[config.mk]
export PLATFORM = asap7
export DESIGN_NAME = uart_tx
export DESIGN_NICKNAME = d
export VERILOG_FILES = /design/src/rtl/uart_tx_pkg.sv /design/src/rtl/uart_tx_bit_timer.sv /design/src/rtl/uart_tx.sv
export SDC_FILE = /design/constraint.sdc
export NUM_CORES = 1
export LEC_CHECK = 0
export ABC_AREA = 1
export BUFFER_PORTS_ARGS = -buffer_cell BUFx2_ASAP7_75t_R
export CAP_MARGIN = 5
export CORE_MARGIN = 1.2
export CORE_UTILIZATION = 35
export CORNER = WC
export CTS_BUF_LIST = BUFx4_ASAP7_75t_R
export CTS_CLUSTER_DIAMETER = 30
export DETAILED_ROUTE_END_ITERATION = 10
export PLACE_DENSITY = 0.65
export SKIP_LAST_GASP = 1
export SLEW_MARGIN = 20
export SYNTH_ARGS = -nofsm -noshare
export SYNTH_HDL_FRONTEND = slang
export SYNTH_SLANG_ARGS = --single-unit
[constraint.sdc]
# times in ps, capacitances in fF
create_clock -name CLK -period 561 [get_ports CLK]
set_input_delay 56.1 -clock CLK [delete_from_list [all_inputs] [get_ports CLK]]
set_output_delay 56.1 -clock CLK [all_outputs]
set_load 2 [all_outputs]
[src/rtl/uart_tx_pkg.sv]
// uart_tx_pkg
//   Shared definitions for the UART transmitter: FSM state encoding,
//   parity-type constants, line levels and the minimum prescale value.
//   Imported by uart_tx and uart_tx_bit_timer.
package uart_tx_pkg;

    // Frame FSM states; explicit encodings keep the legacy state values.
    typedef enum logic [2:0] {
        IDLE   = 3'd0,
        START  = 3'd1,
        DATA   = 3'd2,
        PARITY = 3'd3,
        STOP   = 3'd4
    } tx_state_t;

    // PAR_TYP encodings
    localparam logic PAR_EVEN = 1'b0;
    localparam logic PAR_ODD  = 1'b1;

    // Serial line levels
    localparam logic IDLE_LEVEL  = 1'b1;
    localparam logic START_LEVEL = 1'b0;

    // Smallest supported clocks-per-bit; requests of 0 or 1 are raised to this.
    localparam int PRESCALE_MIN = 2;

endpackage

[src/rtl/uart_tx_bit_timer.sv]
// uart_tx_bit_timer
//   Bit timing for the UART transmitter. A cycle counter runs
//   0..prescale-1 for every bit on the line and a bit index counts the data
//   bits 0..DATA_WIDTH-1 while the FSM is in DATA.
//
// Ports:
//   clk           in   system clock, rising edge
//   rst_n         in   asynchronous active-low reset
//   prescale      in   latched clocks-per-bit (already clamped to >= 2)
//   restart       in   frame load: zero both counters
//   active        in   FSM is not IDLE: cycle counter runs
//   in_data       in   FSM is in DATA: bit index advances on bit_done
//   bit_done      out  current bit has been held for prescale cycles
//   last_data_bit out  bit index is at DATA_WIDTH-1
module uart_tx_bit_timer
    import uart_tx_pkg::*;
#(
    parameter int DATA_WIDTH = 8,
    parameter int PRESCALE_W = 6
) (
    input  logic                  clk,
    input  logic                  rst_n,
    input  logic [PRESCALE_W-1:0] prescale,
    input  logic                  restart,
    input  logic                  active,
    input  logic                  in_data,
    output logic                  bit_done,
    output logic                  last_data_bit
);

    localparam int IDX_W = (DATA_WIDTH > 1) ? $clog2(DATA_WIDTH) : 1;

    logic [PRESCALE_W-1:0] cnt_q;
    logic [IDX_W-1:0]      idx_q;

    assign bit_done      = active && (cnt_q == (prescale - PRESCALE_W'(1)));
    assign last_data_bit = (idx_q == IDX_W'(DATA_WIDTH - 1));

    always_ff @(posedge clk or negedge rst_n) begin
        if (!rst_n) begin
            cnt_q <= '0;
            idx_q <= '0;
        end else if (restart) begin
            cnt_q <= '0;
            idx_q <= '0;
        end else begin
            if (active) begin
                cnt_q <= bit_done ? '0 : cnt_q + PRESCALE_W'(1);
            end
            if (in_data && bit_done) begin
                idx_q <= last_data_bit ? '0 : idx_q + IDX_W'(1);
            end
        end
    end

endmodule

[src/rtl/uart_tx.sv]
// uart_tx
//   UART transmitter. Accepts a byte on DATA_VALID && DATA_READY, latches
//   it with the frame configuration and sends start, data (LSB first),
//   optional parity and stop bits, each held for Prescale clock cycles.
//   All outputs are registered.
//
// Ports:
//   CLK        in   system clock, rising edge
//   RST        in   asynchronous active-low reset
//   P_DATA     in   byte to transmit, sampled on accept
//   DATA_VALID in   transmit request, accepted when DATA_READY=1
//   PAR_EN     in   1 = append parity bit, sampled on accept
//   PAR_TYP    in   0 = even, 1 = odd, sampled on accept
//   Prescale   in   clocks per bit (0 and 1 act as 2), sampled on accept
//   TX_OUT     out  serial line, idles high
//   busy       out  high while a frame is on the line
//   DATA_READY out  a new byte can be accepted
//
// Build option:
//   UART_TX_HOLD_BUF_EN  adds a one-entry holding buffer so the next byte can
//                        be accepted mid-frame and sent back-to-back.
module uart_tx
    import uart_tx_pkg::*;
#(
    parameter int DATA_WIDTH = 8,
    parameter int PRESCALE_W = 6
) (
    input  logic                  CLK,
    input  logic                  RST,
    input  logic [DATA_WIDTH-1:0] P_DATA,
    input  logic                  DATA_VALID,
    input  logic                  PAR_EN,
    input  logic                  PAR_TYP,
    input  logic [PRESCALE_W-1:0] Prescale,
    output logic                  TX_OUT,
    output logic                  busy,
    output logic                  DATA_READY
);

    tx_state_t             state_q, state_d;
    logic [DATA_WIDTH-1:0] shift_q, shift_d;
    logic                  par_bit_q, par_bit_d;
    logic                  par_en_q, par_en_d;
    logic [PRESCALE_W-1:0] prescale_q, prescale_d;
    logic                  busy_d, ready_d, tx_d;

    logic                  accept, load, stop_done;
    logic                  bit_done, last_data_bit;
    logic [DATA_WIDTH-1:0] src_data;
    logic                  src_par_en, src_par_typ;
    logic [PRESCALE_W-1:0] src_prescale;

    function automatic logic [PRESCALE_W-1:0] clamp_prescale(input logic [PRESCALE_W-1:0] p);
        return (p < PRESCALE_W'(PRESCALE_MIN)) ? PRESCALE_W'(PRESCALE_MIN) : p;
    endfunction

    assign accept    = DATA_VALID && DATA_READY;
    assign stop_done = (state_q == STOP) && bit_done;

    uart_tx_bit_timer #(
        .DATA_WIDTH (DATA_WIDTH),
        .PRESCALE_W (PRESCALE_W)
    ) u_bit_timer (
        .clk           (CLK),
        .rst_n         (RST),
        .prescale      (prescale_q),
        .restart       (load),
        .active        (state_q != IDLE),
        .in_data       (state_q == DATA),
        .bit_done      (bit_done),
        .last_data_bit (last_data_bit)
    );

`ifdef UART_TX_HOLD_BUF_EN
    logic                  hb_valid_q, hb_valid_d;
    logic [DATA_WIDTH-1:0] hb_data_q;
    logic                  hb_par_en_q, hb_par_typ_q;
    logic [PRESCALE_W-1:0] hb_prescale_q;
    logic                  load_from_hb, load_from_in, hb_wr;

    // A byte goes straight to the working registers when the line is idle,
    // or when STOP ends with an empty buffer (otherwise it would be parked
    // in the buffer with nothing left to drain it). Everything else is
    // parked; a simultaneous drain takes the old entry, so the buffer stays
    // full.
    always_comb begin
        load_from_hb = stop_done && hb_valid_q;
        load_from_in = accept && ((state_q == IDLE) || (stop_done && !hb_valid_q));
        hb_wr        = accept && !load_from_in;
        hb_valid_d   = hb_wr || (hb_valid_q && !load_from_hb);
        load         = load_from_hb || load_from_in;
        if (load_from_hb) begin
            src_data     = hb_data_q;
            src_par_en   = hb_par_en_q;
            src_par_typ  = hb_par_typ_q;
            src_prescale = hb_prescale_q;
        end else begin
            src_data     = P_DATA;
            src_par_en   = PAR_EN;
            src_par_typ  = PAR_TYP;
            src_prescale = clamp_prescale(Prescale);
        end
        ready_d = !hb_valid_d;
    end

    always_ff @(posedge CLK or negedge RST) begin
        if (!RST) begin
            hb_valid_q    <= 1'b0;
            hb_data_q     <= '0;
            hb_par_en_q   <= 1'b0;
            hb_par_typ_q  <= 1'b0;
            hb_prescale_q <= '0;
        end else begin
            hb_valid_q <= hb_valid_d;
            if (hb_wr) begin
                hb_data_q     <= P_DATA;
                hb_par_en_q   <= PAR_EN;
                hb_par_typ_q  <= PAR_TYP;
                hb_prescale_q <= clamp_prescale(Prescale);
            end
        end
    end
`else
    always_comb begin
        load         = accept && (state_q == IDLE);
        src_data     = P_DATA;
        src_par_en   = PAR_EN;
        src_par_typ  = PAR_TYP;
        src_prescale = clamp_prescale(Prescale);
        ready_d      = !busy_d;
    end
`endif

    always_comb begin
        state_d = state_q;
        case (state_q)
            IDLE:    if (load) state_d = START;
            START:   if (bit_done) state_d = DATA;
            DATA:    if (bit_done && last_data_bit) state_d = par_en_q ? PARITY : STOP;
            PARITY:  if (bit_done) state_d = STOP;
            STOP:    if (bit_done) state_d = load ? START : IDLE;
            default: state_d = IDLE;
        endcase

        if (load) begin
            shift_d    = src_data;
            par_bit_d  = (^src_data) ^ (src_par_typ == PAR_ODD);
            par_en_d   = src_par_en;
            prescale_d = src_prescale;
        end else begin
            shift_d    = (state_q == DATA && bit_done) ? (shift_q >> 1) : shift_q;
            par_bit_d  = par_bit_q;
            par_en_d   = par_en_q;
            prescale_d = prescale_q;
        end

        busy_d = load || (busy && !stop_done);

        // TX_OUT is registered, so it is decoded from the next state.
        case (state_d)
            START:   tx_d = START_LEVEL;
            DATA:    tx_d = shift_d[0];
            PARITY:  tx_d = par_bit_d;
            default: tx_d = IDLE_LEVEL;
        endcase
    end

    always_ff @(posedge CLK or negedge RST) begin
        if (!RST) begin
            state_q    <= IDLE;
            shift_q    <= '0;
            par_bit_q  <= 1'b0;
            par_en_q   <= 1'b0;
            prescale_q <= '0;
            TX_OUT     <= IDLE_LEVEL;
            busy       <= 1'b0;
            DATA_READY <= 1'b0;
        end else begin
            state_q    <= state_d;
            shift_q    <= shift_d;
            par_bit_q  <= par_bit_d;
            par_en_q   <= par_en_d;
            prescale_q <= prescale_d;
            TX_OUT     <= tx_d;
            busy       <= busy_d;
            DATA_READY <= ready_d;
        end
    end

endmodule

# [After elaboration in Yosys (flattened, before gate mapping)]
# Index checks and enable logic that the tools add are counted.
# W data, S select, Z words.
[totals] wordCells=59 mem_count=0 mem_bits_rw=0 inputBits=19 latch_bits=0 ff_bits=31 rom_bits=0
[op_classes] mul=0 addsub=3 n_eq_ne=9 div=0 reduce_logical=15 n_mux=19 magnitude_cmp=1 n_shift=0 n_bitwise=1
[ops] cell="$mux W3" count=9
[ops] cell="$mux W6" count=4
[ops] cell="$mux W8" count=2
[ops] cell="$pmux W3 S5" count=1
[ops] cell="$eq A3 B2 Y1 const B" count=4
[ops] cell="$reduce_xor A8 Y1" count=1
[ops] cell="$logic_and A1 B1 Y1" count=7
[ops] cell="$add A6 B1 Y6 const B" count=1
[ops] cell="$eq A3 B1 Y1 const B" count=2
[ops] cell="$eq A3 B3 Y1 const B" count=2
[ops] cell="$eq A6 B6 Y1" count=1
[ops] cell="$lt A6 B2 Y1 const B" count=1
[ops] cell="$sub A6 B1 Y6 const B" count=1
[ops] cell="$reduce_bool A2 Y1" count=2
[ops] cell="$add A3 B1 Y3 const B" count=1
[ops] cell="$logic_not A3 Y1" count=1
[ops] cell="$pmux W1 S3" count=1
[ops] cell="$reduce_bool A3 Y1" count=1
[ops] cell="$logic_not A1 Y1" count=2
[ops] cell="$mux W1" count=2
[ops] cell="$logic_or A1 B1 Y1" count=1
[ops] cell="$xor A1 B1 Y1" count=1

# [Logic depth before layout (Yosys ltp)]
# Gate-level depths: netlist of the first run.
[depth] depth_word=8 mapped_depth=14

# [Cells and area by module]
# From an unflattened synthesis of the first run, not the netlist that was laid out.
[unflattened] cells_unflattened=232 hier_area_um2=31.201
[by_module_without_submodules] mod="uart_tx" area_per_inst_um2=19.144 seq_area_each_um2=8.340 n_inst=1 cells_each=141
[by_module_without_submodules] mod="uart_tx_bit_timer" area_per_inst_um2=12.058 seq_area_each_um2=3.412 n_inst=1 cells_each=91

# [Worst setup path after synthesis of the first run]
# OpenSTA, ideal clock, no wires.
[synth_timing] path_kind="register -> register" startpoint="register prescale_q[3]" endpoint="register TX_OUT" path_stages_with_launch=14 arrival_time_ps=443.3 setup_ps=35.1 period_less_slack_ps=478.4 path_buffers=0 path_slack_ps=82.6 cell_sequence="DFFASRHQNx1 > NAND2x1 > NOR2x2 > OAI21x1 > INVx1 > NOR2x1 > NOR2x2 > NAND2x2 > INVx1 > AOI21x1 > INVx1 > AOI21x1 > NAND2x1 > NAND2x2"
[synth_between] elab_chain_cells=8 elab_cells_between_ends=16
[synth_rtl] item="from (decl)" line="uart_tx.sv:44" rtl="logic [PRESCALE_W-1:0] prescale_q, prescale_d;"
[synth_rtl] item="from (signal assigned)" line="uart_tx.sv:183" rtl="prescale_q <= prescale_d;"
[synth_rtl] item="$sub A6 B1 Y6 *" line="uart_tx_bit_timer.sv:36" rtl="assign bit_done = active && (cnt_q == (prescale - PRESCALE_W'(1)));"
[synth_rtl] item="$eq A6 B6 Y1 *" line="uart_tx_bit_timer.sv:36"
[synth_rtl] item="$logic_and A1 B1 Y1 *" line="uart_tx_bit_timer.sv:36"
[synth_rtl] item="$logic_and A1 B1 Y1" line="uart_tx.sv:139" rtl="DATA: if (bit_done && last_data_bit) state_d = par_en_q ? PARITY : STOP;"
[synth_rtl] item="$mux W3" line="uart_tx.sv:139"
[synth_rtl] item="$pmux W3 S5" line="uart_tx.sv:136" rtl="case (state_q)"
[synth_rtl] item="$eq A3 B2 Y1 or $eq A3 B1 Y1 (tied branches)" line="uart_tx.sv:160" rtl="case (state_d)"
[synth_rtl] item="$pmux W1 S3 *" line="uart_tx.sv:160"
[synth_rtl] item="net tx_d" line="uart_tx.sv:45" rtl="logic busy_d, ready_d, tx_d;"
[synth_rtl] item="to (signal assigned)" line="uart_tx.sv:184" rtl="TX_OUT <= tx_d;"
[synth_rtl] item="to (decl)" line="uart_tx.sv:35" rtl="output logic TX_OUT,"
# Mark *: on every way through the listed nets, which the timed path passes. The rest lies on a longest branch. The select of a mux whose other input is x is not followed.
# A chain may end at the register's enable or synchronous reset.

# [Worst setup path after layout of the first run]
[layout_timing] startpoint="register prescale_q[2]" endpoint="register TX_OUT"
# The elaborated chain is that of the path after synthesis.

==> results.cfg, run 1 <==
[finish]
multi_input_area_um2 = 16.9
diodes = 0
regArea_um2 = 11.8
final_net_count = 312
drive_gt1_share_pct = 25.2
fillers = 462
area.growth.synth_to_final_pct = 15.6

[route]
antenna_left = 0
drt_wl_total_um = 519
firstDrtPassIters = 4
drt-initial-drc-count = 57
drc = 0
routedWlPerCell_um = 1.43
post_drt_via_cell_ratio = 5.73
via_count = 2073

[power]
power.switching_mw = 0.0214
p_leak_nw = 403
clkPwrFrac_pct = 43.0
combPwrFrac_pct = 11.4
internal_power_mw = 0.0550
vdd_drop_max_mv = 0.703
seqPwrFrac_pct = 45.5
p_sw_share_pct = 27.8
power_density_nw_per_um2 = 2100

[floorplan]
fp-row-count = 34
io_pins = 22
die-area_um2 = 142
start_util_pct = 36.4
die_x_um = 11.9
die_h_um = 11.9
core_area_um2 = 86.8

[yosys]
yosysTopAreaCell = DFFASRHQNx1
synthArstFlopShare_pct = 100
ys.flop_type = DFFASRHQNx1
synth.area.top_cells = DFFASRHQNx1 (37%), AO21x1 (6.6%), NOR2x1 (6.4%), XOR2x2 (6.1%), INVx1 (6.0%)
ys_seq_area_share_pct = 37.2
syn_area_um2 = 31.6
syn_avg_cell_area_um2 = 0.132
synth_seq_cells = 31
yosys.area.top_type_share_pct = 37.2
ys_types = 30
ys_warn_count = 1
syn_inst = 240

[cts]
ctsHtreeMaxLevel = 2
cts_resized = 0
cts_sinks = 31
hold_buffers = 0
postCtsSetupRepairBufs = 0
cts_inserted_buffers = 5
root_buffer = BUFx4
clkLatencyLatePin_ps = 78
cts_tree = done
clkTransAtPathRegs_ps = 30
clock_path_buffers = 2

[grt]
grt_max_degree = 32
grt_usage_pct = 4.79
grt_pass1_wl_um = 878
overflow = 0
grt_pass1_vias = 2047

[worst_setup_path]
crit_required_ps = 610
cp-startpoint = prescale_q[2]
crit_path_start_kind = flop
critPathMaxFanout = 7
r2r-start = prescale_q[2]
critical_path_class = reg -> reg
endpoint_kind = flop
r2r_cells = 13
cp.arrival_ps = 582

[sta]
rsz0062_at_grt = no
slew_headroom_pct = 33.3
worstMarginPinSlew_ps = 213
setup_tns_ps = 0
achievable-frequency_mhz = 1880
fin_hold_ws_ps = 7.17
hold_viol = 0
fin_crit_ps = 533
clock_skew_ps = 4.66
maxSlewViolCount = 0
fin_crit_sh_pct = 95.0
setup_viol = 0

[status]
status = complete, no violations

[placed_design]
place_hpwl_um = 416
io_buffers = 21
gp_congestion = 0.545

[min_path]
hold_depth = 2
min_path_type = in -> reg
worstHoldStart = PAR_EN

[job]
maxCapViolCount = 0
==> logic make-up after synthesis <==
| group | after synthesis | synth area share, % |
|---|---|---|
| AO/OA/AOI/OAI | 60 | 20.4 |
| flip-flops | 31 | 37.2 |
| AND/OR/NAND/NOR | 79 | 25.4 |
| buffers and inverters | 54 | 9.28 |
| other | 1 | 0.139 |
| XOR/XNOR | 15 | 7.62 |
==> final cells by class <==
class | count | share of cell area (%)
multi-input cells | 154 | 46.2
flip-flops and latches | 31 | 32.2
well taps | 68 | 5.43
inverters | 44 | 5.31
repair buffers | 26 | 5.19
tie cells | 31 | 3.71
clock buffers | 6 | 1.68
clock inverters | 2 | 0.319
==> Yosys cell counts (2+ instances only) <==
cell	number
AO21x1	24
NAND3x1	6
AND3x1	10
OA21x2	4
NAND2x2	4
OR3x1	2
AO32x1	4
XNOR2x2	3
NOR2x1	23
OAI21x1	9
BUFx2	6
AOI21x1	14
NAND2x1	14
NOR2x2	4
BUFx6f	3
XOR2x2	12
INVx1	43
DFFASRHQNx1	31
AOI211x1	2
NOR3x1	2
AND2x2	11
==> routing by layer <==
layer / share of wire [%] / GRT usage (%) / wire length (um) / up-vias
M6: 0 / 0 / 0 / 0
M4: 6.4 / 1.70 / 33 / 19
M1: - / - / - / 838
M3: 50 / 9.88 / 257 / 86
M5: 2.5 / 0.951 / 13 / 0
M7: 0 / 0 / 0 / -
M2: 41 / 10.7 / 214 / 1130
==> worst max-delay path: stages (launching register included) <==
cell         delay, ps
DFFASRHQNx1        135
NAND2x1             51
NOR2x2              34
OAI21x1             16
INVx1               24
NOR2x1              26
NOR2x2              36
NAND2x2             43
INVx1               28
AOI21x1             27
INVx1               20
AOI21x1             20
NAND2x1             22
NAND2x2             19
==> power by group through the flow <==
stage,Sequential [mW],Combinational [mW],Clock (mW)
after CTS,0.0350,0.00886,0.0337
after floorplan,0.0359,0.00545,0
after global routing,0.0349,0.00932,0.0354
after detailed placement,0.0359,0.00881,0
final,0.0350,0.00879,0.0330
after global placement,0.0359,0.00881,0
==> cell usage in the layout (no fill, tap or decap), types with 9 or more instances in the layout <==
master	synthesis	final
XOR2x2	12	12
AND3x1	10	10
AOI21x1	14	14
INVx1	43	43
TIEHIx1	1	31
OAI21x1	9	9
AND2x2	11	11
NOR2x1	23	23
BUFx2	6	26
DFFASRHQNx1	31	31
NAND2x1	14	14
AO21x1	24	24
==> stage by stage <==
| stage | setup slack, ps | instances | cell area [um^2] | utilization (%) | power [mW] |
|---|---|---|---|---|---|
| after CTS | 26.7 | 362 | 36.5 | 42.1 | 0.0776 |
| final | 28.0 | 362 | 36.5 | 42.1 | 0.0768 |
| after floorplan | 82.6 | 270 | 32.9 | - | 0.0414 |
| after detailed placement | 31.3 | 354 | 35.8 | 41.2 | 0.0448 |
| after global placement | 35.6 | 354 | 35.8 | 41.2 | 0.0448 |
| after global routing | 7.46 | 362 | 36.5 | 42.1 | 0.0797 |
==> flip-flops by register name (all words and copies together), names as in the netlist <==
register           count
u_bit_timer.cnt_q      6
shift_q                8
DATA_READY             1
prescale_q             6
par_en_q               1
state_q                3
par_bit_q              1
u_bit_timer.idx_q      3
TX_OUT                 1
busy                   1
==> final timing paths <==
| check | slack [ps] | endpoint |
|---|---|---|
| setup reg to reg | 28 | TX_OUT |
| hold reg to reg | 85 | shift_q[1] |
| setup / recovery | 28 | TX_OUT |
| max in group asynchronous | 449 | TX_OUT |
| hold / removal | 7 | par_en_q |
| min in group asynchronous | 17 | shift_q[4] |
No activity file was read; power rests on OpenSTA's default activity.
==> run 2, diff against run 1 <==
--- a/config.mk
+++ b/config.mk
@@ -9,12 +9,12 @@
 export BUFFER_PORTS_ARGS = -buffer_cell BUFx2_ASAP7_75t_R
 export CAP_MARGIN = 5
 export CORE_MARGIN = 1.2
-export CORE_UTILIZATION = 35
+export CORE_UTILIZATION = 61
 export CORNER = WC
 export CTS_BUF_LIST = BUFx4_ASAP7_75t_R
 export CTS_CLUSTER_DIAMETER = 30
 export DETAILED_ROUTE_END_ITERATION = 10
-export PLACE_DENSITY = 0.65
+export PLACE_DENSITY = 0.94
 export SKIP_LAST_GASP = 1
 export SLEW_MARGIN = 20
 export SYNTH_ARGS = -nofsm -noshare
==> run 2 against run 1 <==
Effect of this change:
- via count is 3.2% higher
- setup slack worse by 4.4 ps
- global-route usage is 2.8 points higher
- design area is 1.3% lower
- die area is 35% lower
- count of clock-buffer cells in the layout stayed put
- register-to-register slack worse by 4 ps
- highest routed layer unchanged
- hold slack worse by 0.62 ps
- power is 1.2% lower
- first-iteration DRC count is 23% higher
- combinational power hardly changed
- wire length is 1.3% higher
==> results.cfg, run 2 (synthesized netlist as in run 1, its figures left out) <==
[status]
status = complete, no violations

[route]
post_drt_via_cell_ratio = 6.20
drt-initial-drc-count = 70
wl_m2_um = 161
firstDrtPassIters = 4
wl_m3_um = 280
routedWlPerCell_um = 1.52
wl_m4_um = 45
drc = 0
drt_wl_total_um = 526
via_count = 2140
antenna_left = 0

[grt]
grt_usage_pct = 7.63
grt_pass1_wl_um = 881
overflow = 0
grt_max_degree = 32
grt_pass1_vias = 2059

[worst_setup_path]
r2r_cells = 12
crit_path_start_kind = flop
crit_required_ps = 611
cp.arrival_ps = 588
r2r-start = prescale_q[0]
critPathMaxFanout = 6
timing.rr.end = TX_OUT
endpoint_kind = flop
endpoint = TX_OUT
cp-startpoint = prescale_q[0]
critical_path_class = reg -> reg
regToRegSetupSlack_ps = 24

[sta]
maxSlewViolCount = 0
fin_crit_ps = 537
clock_skew_ps = 5.43
fin_crit_sh_pct = 95.8
slew_headroom_pct = 35.2
fin_hold_ws_ps = 6.55
worstMarginPinSlew_ps = 207
setup_viol = 0
achievable-frequency_mhz = 1860
hold_viol = 0
setup_tns_ps = 0

[placed_design]
place_hpwl_um = 424
dp.cells = 337
gp_congestion = 0.560
io_buffers = 21
place_area_um2 = 35.3

[finish]
diodes = 0
final_cell_mix = INVx1 (43), DFFASRHQNx1 (31), TIEHIx1 (31)
final_net_count = 312
top_register = shift_q
fin_area_um2 = 36.0
largest_registers = shift_q x8, prescale_q x6, u_bit_timer.cnt_q x6
stdcell_count = 345
area.growth.synth_to_final_pct = 14.1
drive_gt1_share_pct = 24.9
final_common_cell = INVx1
largest_reg_flops = 8
utilization_pct = 72.0

[floorplan]
core_area_um2 = 50.0
start_util_pct = 63.1
die_x_um = 9.60
die_h_um = 9.60
io_pins = 22
die-area_um2 = 92.1
fp-row-count = 26

[power]
internal_power_mw = 0.0549
p_leak_nw = 405
seqPwrFrac_pct = 46.1
p_sw_share_pct = 27.2
vdd_drop_max_mv = 0.673
clkPwrFrac_pct = 42.3
power.switching_mw = 0.0206
combPwrFrac_pct = 11.6
power_density_nw_per_um2 = 2110

[cts]
root_buffer = BUFx4
cts_inserted_buffers = 5
ctsHtreeMaxLevel = 2
cts_sinks = 31
cts_tree = done
clkTransAtPathRegs_ps = 30
clock_path_buffers = 2
clkLatencyLatePin_ps = 79

[min_path]
min_path_type = in -> reg

[job]
maxCapViolCount = 0
## run 2: cell count changes in the layout (fill, tap and decap cells not counted), sizes merged
cell,delta
INV,-1
## run 2: worst min-delay path by stage
stage / from / to / slack [ps] / cells after the start
2_1_floorplan: RST / TX_OUT / 13 / 0
3_3_place_gp: shift_q[2] / shift_q[1] / 83 / 1
3_5_place_dp: shift_q[2] / shift_q[1] / 84 / 1
4_1_cts: PAR_EN / par_en_q / 6 / 2
5_1_grt: PAR_EN / par_en_q / 4 / 2
6_report: Prescale[4] / prescale_q[4] / 7 / 2
## run 2: per-layer routing
layer	GRT usage [%]	part of all wire, %	vias up
M1	-	-	837
M2	14.5	31	1139
M3	16.4	53	135
M4	2.40	8.6	29
M5	3.87	7.2	0
M6	0	0	0
M7	0	0	-
## run 2: critical path, stage by stage, from the launching register on
cell	delay [ps]
DFFASRHQNx1	134
BUFx2	56
NAND3x1	31
AOI21x1	34
OAI21x1	33
NOR2x2	38
NAND2x2	39
INVx1	29
AOI21x1	27
INVx1	20
AOI21x1	24
NAND2x1	24
NAND2x2	19
## run 2: layout make-up
type,count,area (um^2)
multi-input cells,154,16.9
fillers,239,14.0
flip-flops and latches,31,11.8
inverters,44,1.94
repair buffers,26,1.92
well taps,52,1.52
tie cells,31,1.36
clock buffers,6,0.612
clock inverters,1,0.0729
## run 2: power groups by stage
stage               clock, mW  sequential, mW  combinational [mW]
floorplan                   0          0.0359             0.00545
finish                 0.0321          0.0350             0.00881
CTS                    0.0322          0.0350             0.00880
global placement            0          0.0359             0.00861
detailed placement          0          0.0359             0.00878
global route           0.0339          0.0350             0.00922
## run 2: per-stage QoR
stage | setup WS, ps | power [mW]
global placement | 38.9 | 0.0446
detailed placement | 28.2 | 0.0447
global route | -0.169 | 0.0781
floorplan | 82.6 | 0.0414
CTS | 23.7 | 0.0760
finish | 23.6 | 0.0759
## run 2: timing repair
action	in CTS	in global routing
resized for setup	0	1
hold endpoints to repair	0	0
hold buffers	0	0
endpoints found under the setup margin	0	1
setup buffers	0	1
==> run 3, diff against run 2 <==
--- a/config.mk
+++ b/config.mk
@@ -5,11 +5,10 @@
 export SDC_FILE = /design/constraint.sdc
 export NUM_CORES = 1
 export LEC_CHECK = 0
-export ABC_AREA = 1
 export BUFFER_PORTS_ARGS = -buffer_cell BUFx2_ASAP7_75t_R
 export CAP_MARGIN = 5
 export CORE_MARGIN = 1.2
-export CORE_UTILIZATION = 61
+export CORE_UTILIZATION = 60
 export CORNER = WC
 export CTS_BUF_LIST = BUFx4_ASAP7_75t_R
 export CTS_CLUSTER_DIAMETER = 30
==> run 3 against run 2 <==
Effect of this change:
- clock skew is 0.13 ps higher
- count of clock-buffer cells in the layout grew 1
- setup slack better by 7.0 ps
- clock power rose by 6.2%
- area after synthesis down 15%
- design area down 13%
- maximum frequency is 1.3% higher
- sequential power about the same
- largest cell class unchanged
- largest power group unchanged
==> results.cfg, run 3 <==
[status]
status = complete, no violations

[yosys]
ys_warn_count = 1
synth_most_common_cell = DFFASRHQNx1
syn_area_um2 = 26.7
synth_seq_cells = 31
synthArstFlopShare_pct = 100
synth.area.top_cells = DFFASRHQNx1 (44%), XNOR2x2 (7.2%), AND3x1 (4.3%), AO21x1 (4.3%), INVx1 (4.1%)
syn_avg_cell_area_um2 = 0.146
ys_types = 32
syn_inst = 183
yosysTopAreaCell = DFFASRHQNx1
synth_common_cells = DFFASRHQNx1 (31), INVx1 (25), AND3x1 (13), AO21x1 (13), XNOR2x2 (12)
ys.flop_type = DFFASRHQNx1
ys_seq_area_share_pct = 44.0
yosys.area.top_type_share_pct = 44.0

[floorplan]
start_util_pct = 62.6
die-area_um2 = 82.3
fp-row-count = 24
die_x_um = 9.07
io_pins = 22
core_area_um2 = 42.7
die_h_um = 9.07

[finish]
drive_gt1_share_pct = 30.0
top_register = shift_q
largest_registers = shift_q x8, prescale_q x6, u_bit_timer.cnt_q x6
area.growth.synth_to_final_pct = 17.9
largest_reg_flops = 8
utilization_pct = 73.8
fillers = 210
final_cell_mix = DFFASRHQNx1 (31), TIEHIx1 (31), BUFx2 (28)
final_net_count = 258
diodes = 0
stdcell_count = 288

[cts]
cts_tree = done
clock_path_buffers = 2
cts_sinks = 31
hold_buffers = 0
ctsHtreeMaxLevel = 2
cts_inserted_buffers = 5
cts_resized = 0
clkTransAtPathRegs_ps = 30
clkLatencyLatePin_ps = 78
root_buffer = BUFx4
postCtsSetupRepairBufs = 0

[min_path]
hold_depth = 2
worstHoldStart = Prescale[3]
min_path_type = in -> reg
hold_end = prescale_q[3]

[sta]
setup_viol = 0
worstMarginPinSlew_ps = 207
clock_skew_ps = 5.56
setup_tns_ps = 0
hold_viol = 0
slew_headroom_pct = 35.3
maxSlewViolCount = 0
rsz0062_at_grt = no
achievable-frequency_mhz = 1890
fin_hold_ws_ps = 8.06
fin_crit_ps = 530
fin_crit_sh_pct = 94.5

[power]
p_leak_nw = 342
total_power_mw = 0.0774
power_density_nw_per_um2 = 2460
vdd_drop_max_mv = 0.923

[grt]
grt_pass1_vias = 1780
grt_usage_pct = 7.81
overflow = 0
grt_max_degree = 32
grt_pass1_wl_um = 794

[worst_setup_path]
regToRegSetupSlack_ps = 31
crit_path_start_kind = flop
timing.rr.end = TX_OUT
crit_required_ps = 610
r2r-start = prescale_q[1]
cpMaxStageDelayCell = DFFASRHQNx1
endpoint_kind = flop
cp.arrival_ps = 580
cp_cell_sequence = AND4x1 > XNOR2x2 > OA211x2 > NOR3x1 > BUFx2 > AO22x1 > AND3x1 > OA22x2
critical_path_class = reg -> reg
cp_slowest_stage_delay_ps = 119
critPathMaxFanout = 7
r2r_cells = 8

[placed_design]
place_hpwl_um = 369
dp.cells = 280
io_buffers = 21
gp_congestion = 0.494

[job]
maxCapViolCount = 0

[route]
drt_wl_total_um = 473
firstDrtPassIters = 3
routedWlPerCell_um = 1.64
via_count = 1889
drc = 0
post_drt_via_cell_ratio = 6.56
drt-initial-drc-count = 26
antenna_left = 0
[run 3: cell types whose count changed in the layout (fill, tap and decap cells not counted), sizes merged, moves of 9 or more]
cell	previous run	this run
AO21	24	13
AOI21	14	4
INV	45	26
NAND2	18	3
NOR2	27	11
XNOR2	3	12
[run 3: per-stage QoR]
step	area [um^2]	setup slack (ps)
after CTS	31.5	34.5
after floorplan	28.0	23.0
final	31.5	30.6
after global routing	31.5	13.8
after global placement	30.7	47.3
after detailed placement	30.7	38.2
[run 3: report_power, final]
| group | leakage, nW | total [mW] | switching, mW | internal, mW |
|---|---|---|---|---|
| registers | 72.7 | 0.0347 | 0 | 0.0346 |
| logic | 257 | 0.00868 | 0.00403 | 0.00439 |
| clock network | 12.3 | 0.0341 | 0.0162 | 0.0178 |
[run 3: cell type report]
type / instances / area (um^2) / share of cell area [%]
well taps: 48 / 1.40 / 4.44
repair buffers: 28 / 2.04 / 6.48
clock buffers: 7 / 0.714 / 2.27
clock inverters: 1 / 0.0583 / 0.185
multi-input cells: 117 / 13.1 / 41.6
flip-flops and latches: 31 / 11.8 / 37.3
tie cells: 31 / 1.36 / 4.30
inverters: 25 / 1.09 / 3.47
[run 3: worst max path at each step]
stage,to,slack [ps],cells past startpoint,from
finish,TX_OUT,31,8,prescale_q[1]
global route,TX_OUT,14,8,prescale_q[1]
CTS,TX_OUT,34,8,prescale_q[1]
detailed placement,TX_OUT,38,8,prescale_q[1]
global placement,TX_OUT,47,8,u_bit_timer.cnt_q[5]
floorplan,TX_OUT,23,9,prescale_q[1]
[run 3: cells by family after synthesis]
kind of cell | count (synthesis) | synth area share [%]
xor+xnor | 16 | 9.60
other cells | 1 | 0.164
flops | 31 | 44.0
simple gates | 61 | 21.9
compound gates | 40 | 17.5
buf+inv | 34 | 6.87
[run 3: worst max-delay path: cells and delay by family, from the launching register on]
| family | cells | cell delay, ps |
|---|---|---|
| buffers and inverters | 1 | 46 |
| XOR/XNOR | 1 | 57 |
| AND/OR/NAND/NOR | 3 | 132 |
| flip-flops | 1 | 119 |
| AO/OA/AOI/OAI | 3 | 145 |
[run 3: layer usage]
layer	GRT usage [%]	wire length (um)
M3	15.6	238
M7	0	0
M2	17.2	169
M4	2.93	51
M6	0	0
M5	2.36	14
